### src/rtl/if_fetch_stage.sv
// Instruction-fetch stage of a 5-stage MIPS pipeline.
// Holds the PC, selects the next PC (redirect / hold / sequential), drives the
// instruction-memory address and owns the IF/ID pipeline register. Hazard-unit
// controls stall or squash fetch; redirects resolved in ID load a new PC.
// Two saturating counters record how often IF/ID was held or flushed.
module if_fetch_stage #(
    parameter logic [31:0] RESET_PC = 32'h0000_0000,
    parameter int          CNT_W    = 16
) (
    input  logic             clk,
    input  logic             reset,
    input  logic             pc_disable_i,
    input  logic             ifid_disable_i,
    input  logic             flush_i,
    input  logic             branch_taken_i,
    input  logic [31:0]      branch_target_i,
    input  logic             jmp_i,
    input  logic [31:0]      jmp_target_i,
    input  logic             topc_i,
    input  logic [31:0]      topc_target_i,
    output logic [31:0]      imem_addr_o,
    input  logic [31:0]      imem_data_i,
    output logic [31:0]      instr_IFID_o,
    output logic [31:0]      pc_plus4_IFID_o,
    output logic             valid_IFID_o,
    output logic [CNT_W-1:0] stall_cnt_o,
    output logic [CNT_W-1:0] flush_cnt_o
);

    // Architectural state
    logic [31:0]      r_pc;
    logic [31:0]      r_instr;
    logic [31:0]      r_pc_plus4;
    logic             r_valid;
    logic [CNT_W-1:0] r_stall_cnt;
    logic [CNT_W-1:0] r_flush_cnt;

    // Next-state / helper nets
    logic             w_redirect;
    logic [31:0]      w_target;
    logic [31:0]      w_pc_plus4;
    logic [31:0]      w_pc_next;
    logic             w_stall_evt;
    logic             w_stall_sat;
    logic             w_flush_sat;

    // Any resolved control transfer from ID redirects fetch.
    assign w_redirect  = topc_i | jmp_i | branch_taken_i;

    // Sequential successor; 32-bit add wraps 32'hFFFF_FFFC to 0 naturally.
    assign w_pc_plus4  = r_pc + 32'd4;

    // IF/ID hold only counts when it is not overridden by a flush.
    assign w_stall_evt = ifid_disable_i & ~flush_i;
    assign w_stall_sat = &r_stall_cnt;
    assign w_flush_sat = &r_flush_cnt;

    // Redirect target select: jr beats jump beats branch; targets are word aligned.
    always_comb begin
        w_target = branch_target_i;
        if (topc_i) begin
            w_target = topc_target_i;
        end else if (jmp_i) begin
            w_target = jmp_target_i;
        end
        w_target[1:0] = 2'b00;
    end

    // Next PC: a redirect overrides a PC hold, otherwise hold or advance.
    always_comb begin
        w_pc_next = w_pc_plus4;
        if (w_redirect) begin
            w_pc_next = w_target;
        end else if (pc_disable_i) begin
            w_pc_next = r_pc;
        end
    end

    // PC register.
    always_ff @(posedge clk) begin
        if (reset) begin
            r_pc <= RESET_PC;
        end else begin
            r_pc <= w_pc_next;
        end
    end

    // IF/ID register: flush inserts a bubble, hold re-presents the same word.
    always_ff @(posedge clk) begin
        if (reset) begin
            r_instr    <= 32'd0;
            r_pc_plus4 <= 32'd0;
            r_valid    <= 1'b0;
        end else if (flush_i) begin
            r_instr    <= 32'd0;
            r_pc_plus4 <= 32'd0;
            r_valid    <= 1'b0;
        end else if (!ifid_disable_i) begin
            r_instr    <= imem_data_i;
            r_pc_plus4 <= w_pc_plus4;
            r_valid    <= 1'b1;
        end
    end

    // Saturating debug counters for hold and flush cycles.
    always_ff @(posedge clk) begin
        if (reset) begin
            r_stall_cnt <= '0;
            r_flush_cnt <= '0;
        end else begin
            if (w_stall_evt && !w_stall_sat) begin
                r_stall_cnt <= r_stall_cnt + 1'b1;
            end
            if (flush_i && !w_flush_sat) begin
                r_flush_cnt <= r_flush_cnt + 1'b1;
            end
        end
    end

    // The memory address comes straight from the PC register, never from redirect inputs.
    assign imem_addr_o     = r_pc;
    assign instr_IFID_o    = r_instr;
    assign pc_plus4_IFID_o = r_pc_plus4;
    assign valid_IFID_o    = r_valid;
    assign stall_cnt_o     = r_stall_cnt;
    assign flush_cnt_o     = r_flush_cnt;

endmodule

### config.mk
export PLATFORM = ihp-sg13g2
export DESIGN_NAME = if_fetch_stage
export DESIGN_NICKNAME = d
export VERILOG_FILES = /design/src/rtl/if_fetch_stage.sv
export SDC_FILE = /design/constraint.sdc
export NUM_CORES = 1
export LEC_CHECK = 0
export BUFFER_PORTS_ARGS = -buffer_cell sg13g2_buf_4
export CAP_MARGIN = 0
export CORE_ASPECT_RATIO = 1.4
export CORE_UTILIZATION = 35
export CTS_BUF_LIST = sg13g2_buf_16
export DETAILED_ROUTE_END_ITERATION = 16
export PLACE_DENSITY = 0.61
export SKIP_CTS_REPAIR_TIMING = 1
export SLEW_MARGIN = 10
export SYNTH_ARGS = -nofsm -noshare
export SYNTH_HDL_FRONTEND = slang
export SYNTH_SLANG_ARGS = --single-unit
### constraint.sdc
create_clock -name clk -period 2.05 [get_ports clk]
set_input_delay 0.615 -clock clk [delete_from_list [all_inputs] [get_ports clk]]
set_output_delay 0.615 -clock clk [all_outputs]
set_load 0.03 [all_outputs]
Word level (Yosys, flattened, before mapping)
Cells that the tools add are included.

Bits in registers: 129. Word-level logic and storage cells: 27.

Add/sub/neg operators: 3. Equality and inequality tests: 1. Mux-type cells: 4. Bitwise operators: 4. Reduce and logical (&&, ||, !) cells: 8.

Operator list (count): 2-to-1 mux 32 bit (4); adder 16 x 1 -> 16 bit, second input constant (2); adder 32 x 3 -> 32 bit, second input constant (1); AND reduction 16 bit (2); OR reduction 2 bit (2); logical AND 1 bit (2); logical NOT 1 bit (2); != test 2 x 1 -> 1 bit, second input constant (1); bitwise OR 1 bit (2); bitwise AND 1 bit (1); NOT 1 bit (1).

Longest topological paths before layout
Gate-level depths: netlist of the first run.

Depth in word-level cells: 3. Mapped depth: 9. Mapped depth without buffers: 5.

Least setup slack after synthesis of the first run
No wires, ideal clock.

Kind: input to register. Start point: in flush_i. End point: reg r_flush_cnt[12] (netlist: flush_cnt_o[12]). Setup time: 0.124 ns. Arrival: 1.466 ns. Required time: 1.926 ns. Setup slack: 0.460 ns. Stages: 7. Buffers on the path: 2. Cells stage by stage: buf_1 nand4_1 buf_1 or3_1 nor4_1 xnor2_1 nor2_1.

Word-level cells in the longest chain between the ends: 1.

Ends and longest elaborated chain: from (decl) (RTL line 14) `input logic flush_i,`; logical AND 1 bit (RTL line 114) `if (flush_i && !w_flush_sat) begin`; to (signal assigned) (RTL line 115) `r_flush_cnt <= r_flush_cnt + 1'b1;`; to (decl) (RTL line 36) `logic [CNT_W-1:0] r_flush_cnt;`.

No other way between the ends. A chain may end at the register's enable or synchronous reset.

Worst setup path after layout of the first run
Start point: reg r_pc[4] (netlist: imem_addr_o[4]). End point: reg r_pc[29] (netlist: imem_addr_o[29]).

Word-level cells in the longest chain between the ends: 3.

Ends and longest elaborated chain: from (decl) (RTL line 31) `logic [31:0] r_pc;`; from (signal assigned) (RTL line 84) `r_pc <= w_pc_next;`; adder 32 x 3 -> 32 bit (RTL line 51) `assign w_pc_plus4 = r_pc + 32'd4;`; 2-to-1 mux 32 bit (RTL line 74) `end else if (pc_disable_i) begin`; 2-to-1 mux 32 bit (RTL line 72) `if (w_redirect) begin`.

No other way between the ends. The select of a mux whose other input is x is not followed.

==> results of run 1 <==
## routing by layer
| metal | up-vias | track usage |
|---|---|---|
| Metal4 | 2 | 0.00110 |
| Metal1 | 3849 | - |
| Metal3 | 89 | 0.155 |
| Metal2 | 3189 | 0.218 |
| Metal5 | - | 0 |
## stage by stage
step                      worst slack, ns  cell area [um2]
after detailed placement            0.312            17600
after global placement              0.329            17600
after CTS                           0.400            19800
final                               0.395            19800
after floorplan                     0.460            14000
after global routing                0.194            19800
## cell families (layout without fill, tap and decap cells)
logic type      after synthesis  count (layout)  share of synthesized area
xor+xnor                     48              48                     0.0534
compound gates              227             227                      0.172
buf+inv                     121             435                     0.0732
other cells                   2             129                    0.00111
flops                       125             125                      0.469
simple gates                340             340                      0.232
## power by group through the flow
stage | Combinational, mW | Clock [mW] | Sequential (mW)
6_report | 0.637 | 4.62 | 3.47
5_1_grt | 0.699 | 4.80 | 3.48
4_1_cts | 0.641 | 4.66 | 3.47
3_5_place_dp | 0.638 | 0 | 3.49
3_3_place_gp | 0.634 | 0 | 3.49
2_1_floorplan | 0.265 | 0 | 3.54
## worst max path at each step
stage	end	slack [ns]	depth (start not counted)
final	imem_addr_o[29]	0.39	6
after global routing	imem_addr_o[29]	0.19	6
after CTS	imem_addr_o[29]	0.40	6
after detailed placement	imem_addr_o[18]	0.31	8
after global placement	imem_addr_o[25]	0.33	7
after floorplan	flush_cnt_o[12]	0.46	7
## registers in the layout, indices dropped and copies added, names as in the netlist
name / flops
instr_IFID_o: 32
imem_addr_o: 30
pc_plus4_IFID_o: 30
flush_cnt_o: 16
stall_cnt_o: 16
valid_IFID_o: 1
## cells in the final DEF, fill, tap and decap left out, drive strengths merged, types with 9 or more instances in the layout
master | Yosys | routed
nor2 | 58 | 58
nor4 | 23 | 23
xor2 | 10 | 10
tiehi | 1 | 125
xnor2 | 38 | 38
nand2 | 125 | 125
nand3 | 25 | 25
a22oi | 24 | 24
a21o | 10 | 10
a21oi | 102 | 102
and2 | 9 | 9
nand4 | 23 | 23
nor3 | 33 | 33
nor2b | 11 | 11
inv | 39 | 42
buf | 82 | 393
dfrbpq | 125 | 125
o21ai | 72 | 72
or3 | 9 | 9
a221oi | 19 | 19
## final cells by class
cell class	instances	area, um2
clock buffer	49	2220
sequential	125	6120
tie	129	936
clock inverter	3	16.3
inverter	39	212
fill	2117	17100
timing repair buffer	344	4370
multi-input combinational	615	5970
## worst reg2reg max path, stage delays in order, from the launching register on
cell	delay [ns]
dfrbpq_1	0.28
and4_1	0.31
nand4_1	0.15
buf_1	0.20
nor4_2	0.29
o21ai_1	0.12
a221oi_1	0.16
==> results_dict.tcl, run 1 <==
set metrics [dict create \
    ant_nets 0 \
    cp.buffers_inverters 1 \
    die_h_um 264 \
    cts.htree.levels 5 \
    hold-worst-slack_ns 0.297 \
    initial_core_util 0.354 \
    gp_congestion 0.591 \
    p_int_mw 7.16 \
    drt_pre_antenna_iters 4 \
    crit_path_start_kind "flip-flop" \
    cp_cell_sequence "and4_1 > nand4_1 > buf_1 > nor4_2 > o21ai_1 > a221oi_1" \
    synth.top_cells.by_count "dfrbpq_1 (125), nand2_1 (125), a21oi_1 (102)" \
    drv_cap 0 \
    p_switching_mw 1.56 \
    hold_viol_final 0 \
    yosys.cell_types.count 34 \
    reg2reg_from "imem_addr_o[4]" \
    wire_per_inst_um 27.4 \
    die_area_um2 52300 \
    power_mw 8.72 \
    wl_metal3_mm 17.1 \
    synth-seq-cells 125 \
    power_leakage_nw 1210 \
    io_buffers 254 \
    status "finished with violations" \
    rrSetupSlack_ns 0.39 \
    synth_top_area_cell "dfrbpq_1" \
    synth_top_area_frac 0.469 \
    syn2layout_area_growth_pct 51.9 \
    comb_power_share 0.073 \
    syn-mean-instance-area_um2 15.1 \
    startpoint "imem_addr_o[4]" \
    synth.yosys.seq_area_share 0.469 \
    grtUsageTotal 0.0920 \
    finalCriticalPeriod_ns 1.66 \
    worst_slew_pin_slew_ns 0.364 \
    synth_flop_cell "dfrbpq_1" \
    min_to "pc_plus4_IFID_o[11]" \
    reg2reg_to "imem_addr_o[29]" \
    cp_top_family "simple AND/OR/NAND/NOR gates" \
    cts-buffers-inserted 49 \
    dr_wl_metal4_um 722 \
    rsz0062_at_grt "false" \
    drc 0 \
    wl_mm 35.7 \
    grt_pass1_vias 7602 \
    core-area_um2 36900 \
    path_max_fanout 8 \
    placementRows 60 \
    num_antenna_cells 0 \
    io-pin-count 265 \
    fin_cells 1304 \
    drive_gt1_frac 0.247 \
    peakVddDrop_v 0.00487 \
    utilization 0.538 \
    required_ns 2.19 \
    p_sw_frac 0.179 \
    hold_start "pc_plus4_IFID_o[11]" \
    synth_cells 863 \
    final_nets 1439 \
    fin_crit_sh 0.807 \
    placed_cells 1252 \
    vias 7129 \
    violations "fanout limit" \
    p_per_area_nw_per_um2 440 \
    power.share.clock 0.530 \
    cts_tree "built" \
    hold_depth 2 \
    viasPerCell 5.47 \
    grt.overflow.total 0 \
    synth_area_leaders "dfrbpq_1 (47%), a21oi_1 (7.1%), nand2_1 (6.9%)" \
    clk_pin_slew_ns 0.02 \
    grt_max_degree 17 \
    end_kind "flip-flop" \
    worstSetupPathType "reg -> reg" \
    antenna_found_initial 0 \
    drv_fanout 1 \
    tns_ns 0 \
    setup-violations-final 0 \
    critPathMaxStageDelay_ns 0.31 \
    synthesis.area_um2 13100 \
    die_w_um 198 \
    slowest_stage "and4_1" \
    taps 0 \
    dp.final_hpwl_mm 28.9 \
    grt_pass1_wl_mm 54.0 \
    r2r_cells 6 \
    clkLatencyLatePin_ns 0.29 \
    timing.fmax_mhz 604 \
    hold_path_class "reg -> reg" \
    maxSlewHeadroom 0.855 \
    critical_path_arrival_ns 1.80 \
    ys_warn_count 1 \
    cts-root-buf "buf_16" \
    drv_slew 0 \
    skew_ns 0.00730 \
    clock-sinks 125 \
    drt_iter0_drc 368 \
    power_frac_seq 0.397 \
    clock_path_buffers 3 \
    wl_metal2_mm 17.9 \
]
(Power assumes the default switching activity.)
==> run 2: changes to the inputs <==
- PLACE_DENSITY: 0.61 -> 0.64
- clock period: 2.05 -> 1.4 ns (I/O delays scaled with it)
==> results_dict.tcl, run 2 (synthesized netlist as in run 1, its figures left out) <==
set metrics [dict create \
    die_h_um 264 \
    rsz0062_at_grt "true" \
    die_w_um 198 \
    crit_path_start_kind "flip-flop" \
    clock_path_buffers 3 \
    peakVddDrop_v 0.00927 \
    comb_power_share 0.080 \
    critical_path_arrival_ns 1.51 \
    cts-root-buf "buf_16" \
    wl_mm 36.4 \
    postPlaceCellArea_um2 18200 \
    largest_reg_flops 32 \
    worstSetupPathType "reg -> reg" \
    grt_max_degree 17 \
    drc 0 \
    gp_congestion 0.606 \
    fin_ws_ns 0.0448 \
    setup-violations-final 0 \
    power_leakage_nw 1180 \
    p_per_area_nw_per_um2 623 \
    wire_per_inst_um 26.5 \
    grt_pass1_wl_mm 55.2 \
    power.share.clock 0.526 \
    required_ns 1.56 \
    p_sw_frac 0.177 \
    hold-worst-slack_ns 0.294 \
    multi_input_area_um2 5970 \
    syn2layout_area_growth_pct 57.3 \
    power_mw 12.8 \
    seq_area_um2 6130 \
    final_common_cell "buf_4" \
    timing.fmax_mhz 738 \
    num_antenna_cells 0 \
    clkLatencyLatePin_ns 0.29 \
    taps 0 \
    drt_pre_antenna_iters 4 \
    drv_cap 0 \
    fin_crit_sh 0.968 \
    p_switching_mw 2.26 \
    status "finished with violations" \
    path_depth 8 \
    dr_wl_metal4_mm 1.16 \
    cts-buffers-inserted 49 \
    grtUsageTotal 0.0935 \
    end_kind "flip-flop" \
    drt_iter0_drc 400 \
    clk_pin_slew_ns 0.02 \
    cts.htree.levels 5 \
    worst_slew_pin_slew_ns 0.318 \
    slowest_stage "dfrbpq_1" \
    r2r_cells 8 \
    layout_common_cells "buf_4 (262), nand2_1 (125), tiehi (125), dfrbpq_1 (123), buf_1 (118)" \
    path_max_fanout 6 \
    drive_gt1_frac 0.261 \
    cts_tree "built" \
    wl_metal2_mm 18.1 \
    power_frac_seq 0.395 \
    cp_top_family "simple AND/OR/NAND/NOR gates" \
    placementRows 60 \
    utilization 0.557 \
    cp.buffers_inverters 3 \
    p_int_mw 10.5 \
    vias 7502 \
    hold_viol_final 0 \
    core-area_um2 36900 \
    drv_fanout 1 \
    io_buffers 254 \
    rrSetupSlack_ns 0.04 \
    maxSlewHeadroom 0.873 \
    die_area_um2 52300 \
    cp_cell_sequence "and4_1 > nand4_1 > buf_4 > nor4_2 > buf_2 > buf_1 > xnor2_1 > a21oi_1" \
    finalCriticalPeriod_ns 1.36 \
    grt_pass1_vias 7797 \
    dp.final_hpwl_mm 29.8 \
    hold_path_class "reg -> reg" \
    viasPerCell 5.46 \
    initial_core_util 0.354 \
    fillers 2100 \
    final_nets 1508 \
    wl_metal3_mm 17.1 \
    design_area_um2 20500 \
    grt.overflow.total 0 \
    dp_slack_ns -0.0768 \
    violations "fanout limit" \
    io-pin-count 265 \
    antenna_found_initial 0 \
    skew_ns 0.00346 \
    clock-sinks 125 \
    ant_nets 0 \
    drv_slew 0 \
    critPathMaxStageDelay_ns 0.24 \
    hold_depth 2 \
]
==> run 2: changes by cell type in the layout (fill, tap and decap cells not counted) <==
cell,delta
and3_2,+1
dfrbpq_2,+2
buf_4,+6
dfrbpq_1,-2
buf_1,+36
and3_1,-1
buf_8,+7
buf_2,+20
==> run 2: routing by layer <==
layer | vias up | GRT usage | part of all wire
Metal4 | 3 | 0.00346 | 0.032
Metal2 | 3343 | 0.222 | 0.50
Metal5 | - | 0 | 0.00058
Metal3 | 166 | 0.155 | 0.47
Metal1 | 3990 | - | -
==> run 2: area by class of cell <==
type / count / area share
Multi-Input combinational cell: 615 / 0.290
Tie cell: 129 / 0.0456
Sequential cell: 125 / 0.298
Inverter: 39 / 0.0103
Clock inverter: 3 / 0.000795
Timing Repair Buffer: 413 / 0.246
Clock buffer: 49 / 0.108
==> run 2: final timing paths <==
kind	to	start
worst max register to register	pc_plus4_IFID_o[29]	imem_addr_o[13]
worst min register to register	instr_IFID_o[31]	instr_IFID_o[31]
worst max-delay path	pc_plus4_IFID_o[29]	imem_addr_o[13]
worst min-delay path	instr_IFID_o[31]	instr_IFID_o[31]
==> run 2: tightest hold or removal path, stage by stage (launching register included) <==
cell and delay [ns]:
dfrbpq_1 0.17, nand2_1 0.04, a21oi_1 0.05
==> run 2: through the flow <==
| step | cells | setup TNS, ns |
|---|---|---|
| 4_1_cts | 1364 | -0.106 |
| 3_5_place_dp | 1312 | -0.329 |
| 5_1_grt | 1373 | -0.0498 |
| 6_report | 1373 | 0 |
| 2_1_floorplan | 990 | 0 |
| 3_3_place_gp | 1312 | -0.121 |
==> run 2: power groups by stage <==
stage          registers [mW]  clock network, mW  logic [mW]
4_1_cts                  5.05               6.79        1.02
5_1_grt                  5.06               6.97        1.11
2_1_floorplan            5.18                  0       0.389
3_5_place_dp             5.08                  0        1.01
3_3_place_gp             5.08                  0        1.01
6_report                 5.05               6.72        1.02
==> run 3: changes to the inputs <==
- CTS_CLUSTER_SIZE: default -> 5
- PLACE_DENSITY: 0.64 -> 0.61
- clock period: 1.4 -> 1.3 ns (I/O delays scaled with it)
==> results_dict.tcl, run 3 (synthesized netlist as in run 1, its figures left out) <==
set metrics [dict create \
    placementRows 60 \
    drc 0 \
    die_h_um 264 \
    largest_reg_flops 32 \
    taps 0 \
    io_buffers 254 \
    status "finished with violations" \
    design_area_um2 21100 \
    violations "fanout limit, setup timing" \
    finalCriticalPeriod_ns 1.31 \
    final_nets 1554 \
    seq_area_um2 6140 \
    hold-worst-slack_ns 0.284 \
    placed_cells 1349 \
    cp_cell_sequence "and4_1 > nand4_1 > buf_4 > nor4_2 > buf_2 > a221oi_1 > nor3_1" \
    p_per_area_nw_per_um2 655 \
    fin_ws_ns -0.00920 \
    drt_iter0_drc 355 \
    viasPerCell 5.36 \
    syn2layout_area_growth_pct 61.5 \
    setup-violations-final 2 \
    postPlaceCellArea_um2 18600 \
    slowest_stage "and4_1" \
    power_leakage_nw 1150 \
    drv_slew 0 \
    critPathMaxStageDelay_ns 0.20 \
    cts_tree "built" \
    vias 7607 \
    hold_path_class "in -> reg" \
    end_kind "flip-flop" \
    required_ns 1.45 \
    cts-buffers-inserted 49 \
    timing.fmax_mhz 764 \
    cts-root-buf "buf_16" \
    core-area_um2 36900 \
    drt_pre_antenna_iters 5 \
    crit_path_start_kind "flip-flop" \
    die_area_um2 52300 \
    clock-sinks 125 \
    drive_gt1_frac 0.270 \
    grt_pass1_wl_mm 54.6 \
    drv_fanout 1 \
    utilization 0.572 \
    rsz0062_at_grt "true" \
    fin_cells 1420 \
    skew_ns 0.00563 \
    maxSlewHeadroom 0.902 \
    worstSetupPathType "reg -> reg" \
    grt_pass1_vias 7959 \
    antenna_found_initial 0 \
    drv_cap 0 \
    die_w_um 198 \
    grtUsageTotal 0.0927 \
    ant_nets 0 \
    dp.final_hpwl_mm 30.1 \
    clk_pin_slew_ns 0.02 \
    multi_input_area_um2 6080 \
    wl_mm 36.4 \
    grt.overflow.total 0 \
    critical_path_arrival_ns 1.46 \
    clock_path_buffers 3 \
    cts.htree.levels 5 \
    grt_max_degree 17 \
    wire_per_inst_um 25.7 \
    worst_slew_pin_slew_ns 0.246 \
    fillers 2045 \
    fin_crit_sh 1.01 \
    power_mw 13.8 \
    clkLatencyLatePin_ns 0.29 \
    num_antenna_cells 0 \
    io-pin-count 265 \
    peakVddDrop_v 0.0221 \
    hold_viol_final 0 \
    path_max_fanout 5 \
    final_common_cell "buf_4" \
    gp_congestion 0.588 \
    initial_core_util 0.354 \
    layout_common_cells "buf_4 (260), buf_1 (159), nand2_1 (125), tiehi (125), dfrbpq_1 (115)" \
]
run 3: cell type report:
class / count / share of cell area
clock buffer: 49 / 0.105
clock inverter: 4 / 0.00103
inverter: 39 / 0.0101
multi-input combinational: 615 / 0.288
sequential: 125 / 0.291
tie: 129 / 0.0444
timing repair buffer: 459 / 0.260
run 3: where the power goes:
group          internal, mW  total [mW]  switching (mW)
registers              5.38        5.44          0.0570
clock network          5.46        7.25            1.79
logic                 0.529        1.13           0.598
run 3: worst max-delay path, delay by kind of cell (launching register included):
family                 cells  cell delay, ns
AO/OA/AOI/OAI              1            0.11
flip-flops                 1            0.19
AND/OR/NAND/NOR            4            0.58
buffers and inverters      2            0.29
run 3: metrics by stage:
stage          setup WS [ns]  setup TNS, ns
5_1_grt               -0.109         -0.803
4_1_cts              -0.0533         -0.140
6_report            -0.00920        -0.0162
3_5_place_dp         -0.0918         -0.901
3_3_place_gp         -0.0365         -0.469
2_1_floorplan        -0.0295        -0.0562
run 3: metal layers:
layer	part of all wire	wire length [um]	GRT usage
Metal2	0.50	18200	0.217
Metal4	0.027	991	0.00211
Metal5	0	0	0
Metal3	0.47	17300	0.157
run 3: worst paths after layout:
check                        start          endpoint  slack (ns)  cells after the start
setup reg to reg    imem_addr_o[2]   imem_addr_o[30]      -0.009                      7
setup / recovery    imem_addr_o[2]   imem_addr_o[30]      -0.009                      7
hold reg to reg   instr_IFID_o[11]  instr_IFID_o[11]        0.29                      2
hold / removal     imem_data_i[22]  instr_IFID_o[22]        0.28                      3
